--- config.mk ---
export PLATFORM = asap7
export DESIGN_NAME = load_store_queue
export DESIGN_NICKNAME = d
export VERILOG_FILES = /design/src/rtl/load_store_queue.sv
export SDC_FILE = /design/constraint.sdc
export NUM_CORES = 1
export LEC_CHECK = 0
export ABC_CLOCK_PERIOD_IN_PS = 555
export BUFFER_PORTS_ARGS = -buffer_cell BUFx3_ASAP7_75t_R
export CORE_ASPECT_RATIO = 0.6
export CORE_MARGIN = 0.75
export CORE_UTILIZATION = 45
export CORNER = TC
export DETAILED_ROUTE_END_ITERATION = 16
export RECOVER_POWER = 25
export SETUP_SLACK_MARGIN = 15.0
export SYNTH_ARGS = -nofsm -noshare
export SYNTH_HDL_FRONTEND = slang
export SYNTH_SLANG_ARGS = --single-unit
--- constraint.sdc ---
# times in ps, capacitances in fF
create_clock -name clk -period 555 [get_ports clk]
set_clock_uncertainty 10 [all_clocks]
set_input_delay 55.5 -clock clk [delete_from_list [all_inputs] [get_ports clk]]
set_output_delay 55.5 -clock clk [all_outputs]
set_load 2 [all_outputs]
--- src/rtl/load_store_queue.sv ---
// In-order load/store queue: circular buffer feeding a blocking cache one op at a time,
// reissuing missed loads after MISS_PENALTY cycles. Define LSQ_PERF_EN to add miss_count.
module load_store_queue #(
    parameter int DEPTH        = 8,
    parameter int MISS_PENALTY = 4
) (
    input  logic                     clk,
    input  logic                     rstn,
    input  logic                     enq_valid,
    output logic                     enq_ready,
    input  logic                     enq_is_store,
    input  logic                     enq_size,
    input  logic [31:0]              enq_addr,
    input  logic [31:0]              enq_data,
    input  logic [5:0]               enq_tag,
    input  logic                     flush,
    output logic                     cache_read,
    output logic                     cache_write,
    output logic                     cache_size,
    output logic [31:0]              cache_addr,
    output logic [31:0]              cache_data,
    input  logic [31:0]              cache_rdata,
    input  logic                     cache_miss,
    output logic                     ld_valid,
    output logic [5:0]               ld_tag,
    output logic [31:0]              ld_data,
`ifdef LSQ_PERF_EN
    output logic [15:0]              miss_count,
`endif
    output logic [$clog2(DEPTH):0]   count
);

    localparam int AW = $clog2(DEPTH);
    localparam int CW = AW + 1;

    typedef enum logic [1:0] {IDLE, ISSUE, RESP, WAIT} state_t;

    logic        ent_store [DEPTH];
    logic        ent_size  [DEPTH];
    logic [31:0] ent_addr  [DEPTH];
    logic [31:0] ent_data  [DEPTH];
    logic [5:0]  ent_tag   [DEPTH];

    state_t          state_reg, state_next;
    logic [AW-1:0]   head_reg, head_next, tail_reg, tail_next;
    logic [CW-1:0]   count_reg, count_next;
    logic [3:0]      pen_reg, pen_next;
    logic            ld_valid_reg, ld_fire, deq, miss_evt;
    logic [5:0]      ld_tag_reg;
    logic [31:0]     ld_data_reg;
    logic            enq_fire;
    logic            head_store;

    assign enq_ready  = (count_reg < CW'(DEPTH));
    assign enq_fire   = enq_valid && enq_ready && !flush;
    assign head_store = ent_store[head_reg];

    always_ff @(posedge clk) begin
        if (enq_fire) begin
            ent_store[tail_reg] <= enq_is_store;
            ent_size[tail_reg]  <= enq_size;
            ent_addr[tail_reg]  <= enq_addr;
            ent_data[tail_reg]  <= enq_data;
            ent_tag[tail_reg]   <= enq_tag;
        end
    end

    always_comb begin
        state_next = state_reg;
        pen_next   = pen_reg;
        deq        = 1'b0;
        ld_fire    = 1'b0;
        miss_evt   = 1'b0;
        case (state_reg)
            IDLE:  if (count_reg != '0) state_next = ISSUE;
            ISSUE: state_next = RESP;
            RESP: begin
                if (head_store) begin
                    deq        = 1'b1;
                    state_next = IDLE;
                end else if (!cache_miss) begin
                    deq        = 1'b1;
                    ld_fire    = 1'b1;
                    state_next = IDLE;
                end else begin
                    miss_evt   = 1'b1;
                    pen_next   = 4'(MISS_PENALTY);
                    state_next = WAIT;
                end
            end
            WAIT: begin
                pen_next = pen_reg - 4'd1;
                if (pen_reg <= 4'd1) state_next = ISSUE;
            end
            default: state_next = IDLE;
        endcase
        // Squash wins over everything except a cache op already on the bus this cycle.
        if (flush) begin
            state_next = IDLE;
            pen_next   = '0;
            deq        = 1'b0;
            ld_fire    = 1'b0;
        end
    end

    assign head_next  = flush ? '0 : (deq ? head_reg + AW'(1) : head_reg);
    assign tail_next  = flush ? '0 : (enq_fire ? tail_reg + AW'(1) : tail_reg);
    assign count_next = flush ? '0 : count_reg + CW'(enq_fire) - CW'(deq);

    always_ff @(posedge clk or negedge rstn) begin
        if (!rstn) begin
            state_reg    <= IDLE;
            head_reg     <= '0;
            tail_reg     <= '0;
            count_reg    <= '0;
            pen_reg      <= '0;
            ld_valid_reg <= 1'b0;
            ld_tag_reg   <= '0;
            ld_data_reg  <= '0;
        end else begin
            state_reg    <= state_next;
            head_reg     <= head_next;
            tail_reg     <= tail_next;
            count_reg    <= count_next;
            pen_reg      <= pen_next;
            ld_valid_reg <= ld_fire;
            if (ld_fire) begin
                ld_tag_reg  <= ent_tag[head_reg];
                ld_data_reg <= cache_rdata;
            end
        end
    end

    assign cache_read  = (state_reg == ISSUE) && !head_store;
    assign cache_write = (state_reg == ISSUE) &&  head_store;
    assign cache_size  = (state_reg == ISSUE) ? ent_size[head_reg] : 1'b0;
    assign cache_addr  = (state_reg == ISSUE) ? ent_addr[head_reg] : 32'd0;
    assign cache_data  = (state_reg == ISSUE) ? ent_data[head_reg] : 32'd0;

    assign ld_valid = ld_valid_reg;
    assign ld_tag   = ld_tag_reg;
    assign ld_data  = ld_data_reg;
    assign count    = count_reg;

`ifdef LSQ_PERF_EN
    logic [15:0] miss_count_reg;
    always_ff @(posedge clk or negedge rstn) begin
        if (!rstn)
            miss_count_reg <= '0;
        else if (miss_evt && miss_count_reg != 16'hFFFF)
            miss_count_reg <= miss_count_reg + 16'd1;
    end
    assign miss_count = miss_count_reg;
`endif

endmodule

==> results of run 1 <==
routing by layer:
layer | up-vias | global-route usage (%) | part of all wire (%)
M7 | - | 0 | 0
M6 | 0 | 0 | 0
M5 | 0 | 1.65 | 2.2
M4 | 197 | 2.07 | 8.6
M3 | 1588 | 19.6 | 44
M2 | 16400 | 28.5 | 45
M1 | 11600 | - | -
worst min-delay path: stages:
cell and delay (ps):
BUFx2_ASAP7_75t_R 15, BUFx3_ASAP7_75t_R 16, BUFx2_ASAP7_75t_R 17, AO21x2_ASAP7_75t_R 23
timing repair:
action                     CTS  global route
setup endpoints to repair   55            43
gates resized for setup      2            11
hold endpoints to repair   666             0
setup buffers                0             1
cloned                       0             4
pin swaps                    8             4
hold buffers               234             0
layout make-up:
class | count | area (sq um) | area share, %
clock buffers | 54 | 14.5 | 3.09
well taps | 218 | 6.36 | 1.36
flip-flops and latches | 631 | 189 | 40.3
repair buffers | 518 | 44.2 | 9.43
tie cells | 55 | 2.41 | 0.513
clock inverters | 7 | 0.758 | 0.162
multi-input cells | 2121 | 196 | 41.9
inverters | 347 | 15.3 | 3.25
path summary, 6_finish.rpt:
path	from	endpoint	cells after the start
max	head_reg[0]$_DFFE_PN0P_	cache_data[5]	7
min	cache_rdata[10]	ld_data[10]$_DFFE_PN0P_	4
max reg2reg	count[3]$_DFF_PN0_	ent_data[3][9]$_DFFE_PP_	5
min reg2reg	ent_addr[1][27]$_DFFE_PP_	ent_addr[1][27]$_DFFE_PP_	2
max in group asynchronous	rstn	tail_reg[0]$_DFFE_PN0P_	5
min in group asynchronous	rstn	count[0]$_DFF_PN0_	5
logic make-up (layout without fill, tap and decap cells):
family / Yosys count / in the layout / synth area share (%)
other cells: 1 / 55 / 0.0104
simple gates: 1175 / 1175 / 24.6
fa+ha+maj: 1 / 1 / 0.0487
buf+inv: 606 / 926 / 8.24
flops: 631 / 631 / 45.0
xor+xnor: 6 / 6 / 0.229
compound gates: 939 / 939 / 21.9
layout by cell type, fill, tap and decap left out, types with 83 or more instances in the layout:
cell type             count
AND2x2_ASAP7_75t_R      112
OR3x1_ASAP7_75t_R       154
BUFx3_ASAP7_75t_R       204
OA211x2_ASAP7_75t_R     291
AND3x1_ASAP7_75t_R       83
NAND2x1_ASAP7_75t_R     291
DFFHQNx1_ASAP7_75t_R    576
NOR2x1_ASAP7_75t_R      508
AO21x1_ASAP7_75t_R      601
INVx1_ASAP7_75t_R       344
BUFx2_ASAP7_75t_R       296
per-stage QoR:
step	utilization, %	area [sq um]	hold WS (ps)
after global routing	50.7	469	0.0503
after floorplan	-	422	24.3
after global placement	47.1	435	57.0
final	50.7	469	8.26
after detailed placement	47.1	435	57.3
after CTS	50.6	468	0.190
power groups by stage:
stage          Combinational, mW  Sequential, mW  Clock, mW
2_1_floorplan               1.37            2.35          0
3_3_place_gp                1.60            2.37          0
3_5_place_dp                1.62            2.38          0
4_1_cts                     1.67            2.33       1.05
5_1_grt                     1.76            2.35       1.09
6_report                    1.67            2.33       1.04
==> results.sh, run 1 <==
export IMPL_run_status="finished, violations left"
export IMPL_violations_in_the_final_reports="slew limit"
export IMPL_power_per_cell_area_mw_per_mm2=10700
export IMPL_clk_transition_reported_paths_ps=19
export IMPL_syn_to_final_growth_pct=11.7
export IMPL_drt_iter0_drc=720
export IMPL_track_usage_pct=10.6
export IMPL_weighted_congestion_at_the_end_of_routability_driven_global_placement=0.555
export IMPL_synth_seq_cells=631
export IMPL_yosys_cell_count_top_type="AO21x1_ASAP7_75t_R"
export IMPL_synth_common_cells="AO21x1_ASAP7_75t_R (601), DFFHQNx1_ASAP7_75t_R (576), NOR2x1_ASAP7_75t_R (508), INVx1_ASAP7_75t_R (346), NAND2x1_ASAP7_75t_R (295)"
export IMPL_timing_slew_headroom_pct=-45.9
export IMPL_syn_area_per_cell_sq_um=0.125
export IMPL_unrepaired_setup_endpoints_after_global_routing="yes"
export IMPL_setup_viol=0
export IMPL_tritoncts_clock_tree="built"
export IMPL_detailroute_wirelength_m3_microns=4160
export IMPL_post_synth_top_area_fraction_pct=40.0
export IMPL_routed_via_count=29800
export IMPL_fmax_mhz=1830
export IMPL_timing_critical_path_required_ps=490
export IMPL_grt_max_degree=157
export IMPL_ys_seq_area_share_pct=45.0
export IMPL_synth_cell_types=31
export IMPL_grt_pass1_wl_microns=14200
export IMPL_synth_warnings=1
export IMPL_final_period_minus_worst_setup_slack_ps=547
export IMPL_leakage_nw=429
export IMPL_final_hold_violation_count=0
export IMPL_layout_top_registers="ent_addr x256, ent_data x256, ent_tag x48"
export IMPL_drt_pass1_iter_count=4
export IMPL_crit_path_cell_trace="BUFx10 -> BUFx24 -> NAND2x1 -> OA211x2 -> OR3x1 -> AND3x1 -> BUFx3"
export IMPL_final_layout_size_suffix_gt1_share_pct=27.8
export IMPL_routed_wl_m4_microns=811
export IMPL_netSwitchingFraction_pct=28.8
export IMPL_synth_top_area_cell="DFFHQNx1_ASAP7_75t_R"
export IMPL_critPathKind="register to output pin"
export IMPL_die_area_sq_mm=0.00103
export IMPL_cp_data_arrival_time_ps=482
export IMPL_mean_routed_wirelength_per_cell_microns=2.38
export IMPL_wirelength_routed_microns=9380
export IMPL_final_antenna_net_count=0
export IMPL_finish_net_count=3818
export IMPL_setup_tns_ps=0
export IMPL_worst_r2r_setup_slack_ps=48
export IMPL_critPathMaxFanout=54
export IMPL_grt_ovfl_total=0
export IMPL_initial_core_util_pct=45.4
export IMPL_number_of_global_route_vias_before_repair=26600
export IMPL_power_switching_mw=1.45
export IMPL_antenna_cells_inserted=0
export IMPL_synth_area_leaders="DFFHQNx1_ASAP7_75t_R (40%), AO21x1_ASAP7_75t_R (13%), NOR2x1_ASAP7_75t_R (11%)"
export IMPL_place_worst_setup_slack_ps=78.5
export IMPL_postLayoutSetupSlackWorst_ps=7.53
export IMPL_pin_count=220
export IMPL_cts_inserted_buffers=34
export IMPL_place_inst=3649
export IMPL_path_buf_inv=3
export IMPL_worst_slew_pin_transition_ps=467
export IMPL_cts_sink_count=631
export IMPL_seqPwrFrac_pct=46.2
export IMPL_drc_errors=0
export IMPL_cts_path_max_buffers=3
export IMPL_max_slew_violation_total_from_the_final_report=285
export IMPL_ir_worst_vdd_mv=3.28
export IMPL_fin_total_pwr_mw=5.03
export IMPL_via_per_inst=7.55
export IMPL_power_internal_mw=3.58
export IMPL_crit_path_end_kind="output pin"
export IMPL_hold_class="input pin to register"
export IMPL_timing_final_crit_share_pct=98.6
export IMPL_htree_num_levels=2
export IMPL_die_h_microns=25.1
export IMPL_synth_main_ff_cell="DFFHQNx1_ASAP7_75t_R"
export IMPL_num_rows=87
export IMPL_maxCapViolations=0
export IMPL_cts_root_buffer="BUFx8_ASAP7_75t_R"
export IMPL_floorplan_core_area_sq_um=925
export IMPL_m2Wirelength_microns=4210
export IMPL_die_x_microns=40.9
export IMPL_clk_insertion_delay_late_ps=97
export IMPL_detailedPlacementHpwl_microns=5400
export IMPL_port_buffers=219
export IMPL_synthArstFlopShare_pct=8.72
export IMPL_syn_cell_area_sq_um=419
export IMPL_critPathMaxStageDelay_ps=79
export IMPL_combinationalPowerShare_pct=33.2
export IMPL_clock_power_share_pct=20.6
export IMPL_synth_cells=3359
export IMPL_fillerInstances=4675
export IMPL_post_layout_nonfiller_instances=3951
export IMPL_critical_path_top_delay_family="buffers and inverters"
export IMPL_cp_slowest_cell="DFFASRHQNx1_ASAP7_75t_R"
export IMPL_critical_path_startpoint_type="register"
Power figures use the tool's default switching activity.
==> run 2, diff against run 1 <==
--- a/config.mk
+++ b/config.mk
@@ -11,7 +11,9 @@
 export CORE_MARGIN = 0.75
 export CORE_UTILIZATION = 45
 export CORNER = TC
+export CTS_CLUSTER_SIZE = 20
 export DETAILED_ROUTE_END_ITERATION = 16
+export MAX_ROUTING_LAYER = M5
 export RECOVER_POWER = 25
 export SETUP_SLACK_MARGIN = 15.0
 export SYNTH_ARGS = -nofsm -noshare
==> run 2 against run 1 <==
  * The flow still finishes with violations (slew limit)
  * Register-to-register slack gained 22 ps
  * Flip-flop and latch count is the same
  * First-iteration DRC count grew 3.3%
  * Global-route usage grew 3.4 points
  * Combinational power is essentially flat
  * Utilization grew 0.11 points
  * Final cell count grew 0.13%
  * Power shrank 1.3%
  * Sequential share of layout area shrank 0.090 points
  * Critical path type unchanged
==> results.sh, run 2 (synthesis results as in run 1) <==
export IMPL_run_status="finished, violations left"
export IMPL_violations_in_the_final_reports="slew limit"
export IMPL_timing_slew_headroom_pct=-36.7
export IMPL_worst_slew_pin_transition_ps=437
export IMPL_leakage_nw=433
export IMPL_cts_inserted_buffers=37
export IMPL_final_layout_size_suffix_gt1_share_pct=28.2
export IMPL_cts_root_buffer="BUFx8_ASAP7_75t_R"
export IMPL_ir_worst_vdd_mv=2.99
export IMPL_wirelength_routed_microns=9550
export IMPL_drc_errors=0
export IMPL_crit_reg2reg_launch="head_reg[2]$_DFFE_PN0P_"
export IMPL_cts_path_max_buffers=3
export IMPL_cp_data_arrival_time_ps=464
export IMPL_number_of_global_route_vias_before_repair=26800
export IMPL_critPathLaunch="head_reg[0]$_DFFE_PN0P_"
export IMPL_mostFrequentLayoutCell="AO21x1_ASAP7_75t_R"
export IMPL_unrepaired_setup_endpoints_after_global_routing="no"
export IMPL_setup_worst_path_end="cache_addr[25]"
export IMPL_setup_tns_ps=0
export IMPL_layout_common_cells="AO21x1_ASAP7_75t_R (601), DFFHQNx1_ASAP7_75t_R (576), NOR2x1_ASAP7_75t_R (508)"
export IMPL_maxCapViolations=0
export IMPL_mean_routed_wirelength_per_cell_microns=2.41
export IMPL_final_hold_violation_count=0
export IMPL_worst_r2r_setup_slack_ps=70
export IMPL_grt_pass1_wl_microns=14400
export IMPL_track_usage_pct=14.0
export IMPL_layout_top_registers="ent_addr x256, ent_data x256, ent_tag x48"
export IMPL_place_inst=3648
export IMPL_drt_pass1_iter_count=4
export IMPL_die_area_sq_mm=0.00103
export IMPL_drt_iter0_drc=744
export IMPL_final_antenna_net_count=0
export IMPL_detailedPlacementHpwl_microns=5370
export IMPL_syn_to_final_growth_pct=12.0
export IMPL_weighted_congestion_at_the_end_of_routability_driven_global_placement=0.608
export IMPL_max_slew_violation_total_from_the_final_report=377
export IMPL_via_per_inst=7.54
export IMPL_initial_core_util_pct=45.4
export IMPL_final_core_utilization_pct=50.8
export IMPL_r2r_worst_path_cells=11
export IMPL_critPathKind="register to output pin"
export IMPL_hold_class="input pin to register"
export IMPL_crit_path_end_kind="output pin"
export IMPL_fin_total_pwr_mw=4.97
export IMPL_finalInstanceArea_sq_um=470
export IMPL_routed_via_count=29800
export IMPL_timing_final_crit_share_pct=95.4
export IMPL_final_period_minus_worst_setup_slack_ps=530
export IMPL_num_rows=87
export IMPL_pin_count=220
export IMPL_fmax_mhz=1890
export IMPL_cts_sink_count=631
export IMPL_htree_num_levels=2
export IMPL_post_layout_nonfiller_instances=3956
export IMPL_power_per_cell_area_mw_per_mm2=10600
export IMPL_grt_ovfl_total=0
export IMPL_timing_critical_path_required_ps=490
export IMPL_critical_path_startpoint_type="register"
export IMPL_clk_insertion_delay_late_ps=99
export IMPL_r2r_end="count[2]$_DFF_PN0_"
export IMPL_port_buffers=219
export IMPL_critPathMaxFanout=54
export IMPL_setup_viol=0
export IMPL_placedInstanceArea_sq_um=435
export IMPL_tritoncts_clock_tree="built"
export IMPL_grt_max_degree=147
export IMPL_die_x_microns=40.9
export IMPL_die_h_microns=25.1
export IMPL_antenna_cells_inserted=0
export IMPL_floorplan_core_area_sq_um=925
export IMPL_finish_net_count=3839
export IMPL_clk_transition_reported_paths_ps=18
==> run 2: changes by cell type in the layout (fill, tap and decap cells not counted), moves of 3 or more <==
cell                 before  now
NAND2x2_ASAP7_75t_R       4   16
BUFx16f_ASAP7_75t_R      33   42
NAND2x1_ASAP7_75t_R     291  279
BUFx24_ASAP7_75t_R        8    3
INVx3_ASAP7_75t_R         6    1
BUFx2_ASAP7_75t_R       296  307
BUFx3_ASAP7_75t_R       204  199
BUFx10_ASAP7_75t_R       10    5
BUFx8_ASAP7_75t_R         5    8
==> run 2: per-layer routing <==
metal	wire length, microns	vias to the layer above	GRT usage, %
M7	0	-	-
M6	0	0	-
M5	230	0	1.77
M4	819	199	2.08
M3	4240	1585	20.2
M2	4250	16400	28.6
M1	-	11700	-
==> run 2: stage by stage <==
| stage | worst slack (ps) | hold WS, ps |
|---|---|---|
| 3_5_place_dp | 47.7 | 58.5 |
| 6_report | 25.5 | 8.67 |
| 2_1_floorplan | 151 | 24.3 |
| 3_3_place_gp | 52.9 | 57.0 |
| 5_1_grt | 17.2 | 0.820 |
| 4_1_cts | 15.0 | 0.328 |
==> run 2: layout make-up <==
cell class | instances | area [sq um]
fill | 4662 | 455
multi-input combinational | 2121 | 197
sequential | 631 | 189
timing repair buffer | 536 | 47.3
inverter | 347 | 15.2
clock buffer | 46 | 12.3
tap | 218 | 6.36
tie | 55 | 2.41
clock inverter | 2 | 0.262
==> run 2: repair_timing <==
| item | CTS | global route |
|---|---|---|
| setup endpoints to repair | 60 | 51 |
| resized for setup | 8 | 24 |
| cloned | 0 | 11 |
| pin swaps | 0 | 11 |
| hold buffers | 244 | 1 |
| setup buffers | 1 | 1 |
| endpoints found under the hold margin | 666 | 1 |
==> run 2: power by group <==
| group | internal, mW | switching (mW) | total, mW |
|---|---|---|---|
| Clock | 0.467 | 0.463 | 0.930 |
| Sequential | 2.06 | 0.276 | 2.33 |
| Combinational | 0.994 | 0.710 | 1.70 |
==> run 2: worst min path at each step <==
| stage | from | depth (start not counted) | endpoint | slack, ps |
|---|---|---|---|---|
| CTS | enq_addr[27] | 4 | ent_addr[1][27]$_DFFE_PP_ | 0.3 |
| global placement | ent_addr[1][3]$_DFFE_PP_ | 2 | ent_addr[1][3]$_DFFE_PP_ | 57 |
| finish | enq_addr[3] | 4 | ent_addr[1][3]$_DFFE_PP_ | 9 |
| floorplan | rstn | 0 | count[0]$_DFF_PN0_ | 24 |
| global route | enq_addr[3] | 4 | ent_addr[1][3]$_DFFE_PP_ | 0.8 |
| detailed placement | ent_addr[1][3]$_DFFE_PP_ | 2 | ent_addr[1][3]$_DFFE_PP_ | 59 |
==> run 2: worst max-delay path: stages, from the launching register on <==
cell,delay (ps)
DFFASRHQNx1_ASAP7_75t_R,69
BUFx10_ASAP7_75t_R,36
BUFx24_ASAP7_75t_R,60
BUFx10_ASAP7_75t_R,39
NAND2x1_ASAP7_75t_R,16
OA211x2_ASAP7_75t_R,27
OR3x1_ASAP7_75t_R,17
AND3x1_ASAP7_75t_R,26
BUFx3_ASAP7_75t_R,21
==> run 3, diff against run 2 <==
--- a/config.mk
+++ b/config.mk
@@ -14,7 +14,7 @@
 export CTS_CLUSTER_SIZE = 20
 export DETAILED_ROUTE_END_ITERATION = 16
 export MAX_ROUTING_LAYER = M5
-export RECOVER_POWER = 25
+export RECOVER_POWER = 50
 export SETUP_SLACK_MARGIN = 15.0
 export SYNTH_ARGS = -nofsm -noshare
 export SYNTH_HDL_FRONTEND = slang
==> run 3 against run 2 <==
  * The flow still finishes with violations (slew limit)
  * Clock-buffer cell count unchanged
  * Final cell count did not move
  * Fmax about the same
  * Sequential power about the same
  * Combinational power barely moved
  * Critical path type unchanged
  * Largest cell class unchanged
==> results.sh, run 3 (synthesis results as in run 1) <==
export IMPL_run_status="finished, violations left"
export IMPL_violations_in_the_final_reports="slew limit"
export IMPL_final_hold_violation_count=0
export IMPL_critical_path_startpoint_type="register"
export IMPL_tritoncts_clock_tree="built"
export IMPL_timing_critical_path_required_ps=490
export IMPL_final_antenna_net_count=0
export IMPL_maxCapViolations=0
export IMPL_port_buffers=219
export IMPL_detailedPlacementHpwl_microns=5370
export IMPL_cts_inserted_buffers=37
export IMPL_critPathMaxFanout=54
export IMPL_grt_pass1_wl_microns=14400
export IMPL_mostFrequentLayoutCell="AO21x1_ASAP7_75t_R"
export IMPL_drt_pass1_iter_count=4
export IMPL_unrepaired_setup_endpoints_after_global_routing="no"
export IMPL_die_h_microns=25.1
export IMPL_critPathKind="register to output pin"
export IMPL_mean_routed_wirelength_per_cell_microns=2.41
export IMPL_power_per_cell_area_mw_per_mm2=10600
export IMPL_number_of_global_route_vias_before_repair=26800
export IMPL_setup_viol=0
export IMPL_cp_data_arrival_time_ps=464
export IMPL_cts_sink_count=631
export IMPL_layout_common_cells="AO21x1_ASAP7_75t_R (601), DFFHQNx1_ASAP7_75t_R (576), NOR2x1_ASAP7_75t_R (508)"
export IMPL_critical_path_cell_count=8
export IMPL_track_usage_pct=14.0
export IMPL_drc_errors=0
export IMPL_crit_path_cell_trace="BUFx10 -> BUFx24 -> BUFx16f -> NAND2x1 -> OA211x2 -> OR3x1 -> AND3x1 -> BUFx3"
export IMPL_placedInstanceArea_sq_um=435
export IMPL_syn_to_final_growth_pct=11.8
export IMPL_drt_iter0_drc=729
export IMPL_finalInstanceArea_sq_um=469
export IMPL_cts_root_buffer="BUFx8_ASAP7_75t_R"
export IMPL_fillerInstances=4674
export IMPL_worst_slew_pin_transition_ps=448
export IMPL_grt_ovfl_total=0
export IMPL_clk_transition_reported_paths_ps=17
export IMPL_leakage_nw=431
export IMPL_critical_path_top_delay_family="buffers and inverters"
export IMPL_holdPathStages=4
export IMPL_die_area_sq_mm=0.00103
export IMPL_hold_class="input pin to register"
export IMPL_fmax_mhz=1890
export IMPL_final_core_utilization_pct=50.7
export IMPL_critPathMaxStageDelay_ps=69
export IMPL_final_period_minus_worst_setup_slack_ps=529
export IMPL_cp_slowest_cell="DFFASRHQNx1_ASAP7_75t_R"
export IMPL_antenna_cells_inserted=0
export IMPL_finish_net_count=3839
export IMPL_layout_top_registers="ent_addr x256, ent_data x256, ent_tag x48"
export IMPL_floorplan_core_area_sq_um=925
export IMPL_timing_slew_headroom_pct=-40.0
export IMPL_die_x_microns=40.9
export IMPL_cts_path_max_buffers=3
export IMPL_pin_count=220
export IMPL_max_slew_violation_total_from_the_final_report=521
export IMPL_ir_worst_vdd_mv=2.98
export IMPL_r2r_worst_path_cells=6
export IMPL_initial_core_util_pct=45.4
export IMPL_via_per_inst=7.53
export IMPL_path_buf_inv=4
export IMPL_weighted_congestion_at_the_end_of_routability_driven_global_placement=0.608
export IMPL_num_rows=87
export IMPL_grt_max_degree=147
export IMPL_multi_input_comb_area_sq_um=197
export IMPL_timing_final_crit_share_pct=95.4
export IMPL_clk_insertion_delay_late_ps=99
export IMPL_htree_num_levels=2
export IMPL_ff_latch_area_sq_um=189
export IMPL_finalHoldWorstSlack_ps=9.14
export IMPL_setup_tns_ps=0
export IMPL_final_layout_size_suffix_gt1_share_pct=28.2
export IMPL_wirelength_routed_microns=9550
export IMPL_crit_path_end_kind="output pin"
export IMPL_routed_via_count=29800
==> run 3: cell count changes in the layout (fill, tap and decap cells not counted) <==
cell	change
BUFx10_ASAP7_75t_R	-1
BUFx2_ASAP7_75t_R	+10
BUFx24_ASAP7_75t_R	-1
BUFx3_ASAP7_75t_R	-6
BUFx6f_ASAP7_75t_R	-2
==> run 3: layout make-up <==
type,count,share of cell area [%]
clock buffer,46,2.63
clock inverter,2,0.0560
inverter,347,3.25
multi-input combinational,2121,42.0
sequential,631,40.3
tap,218,1.36
tie,55,0.513
timing repair buffer,536,9.92
==> run 3: report_power, final <==
part / internal (mW) / switching, mW
clock: 0.467 / 0.462
combinational: 0.995 / 0.710
sequential: 2.06 / 0.276
total: 3.52 / 1.45
==> run 3: worst paths after layout <==
path,start,endpoint,slack [ps]
worst max-delay path,head_reg[0]$_DFFE_PN0P_,cache_addr[23],26
worst min-delay path,enq_addr[3],ent_addr[1][3]$_DFFE_PP_,9
worst max register to register,count[3]$_DFF_PN0_,ent_data[0][4]$_DFFE_PP_,38
worst min register to register,ent_addr[1][3]$_DFFE_PP_,ent_addr[1][3]$_DFFE_PP_,59
max in group asynchronous,rstn,tail_reg[0]$_DFFE_PN0P_,437
min in group asynchronous,rstn,ld_data[14]$_DFFE_PN0P_,21
==> run 3: tightest hold or removal path, cell delays in order <==
cell and delay [ps]:
BUFx2_ASAP7_75t_R 15, BUFx3_ASAP7_75t_R 18, OR2x2_ASAP7_75t_R 22, OA21x2_ASAP7_75t_R 16
==> run 3: per-layer routing <==
metal / wire (microns) / GRT usage, %
M5: 234 / 1.77
M6: 0 / -
M4: 811 / 2.08
M2: 4260 / 28.6
M7: 0 / -
M3: 4250 / 20.2
==> run 3: through the flow <==
step	worst slack, ps	power (mW)	std cells
4_1_cts	15.0	4.95	3941
2_1_floorplan	151	3.72	3413
6_report	25.5	4.97	3956
3_5_place_dp	47.7	3.99	3648
3_3_place_gp	52.9	3.97	3648
5_1_grt	11.0	5.13	3956
==> run 3: what timing repair did <==
action / CTS / global route
endpoints found under the hold margin: 666 / 1
hold buffers: 244 / 1
setup endpoints to repair: 60 / 51
setup buffers: 1 / 1
pin swaps: 0 / 11
cloned: 0 / 11
resized for setup: 8 / 24
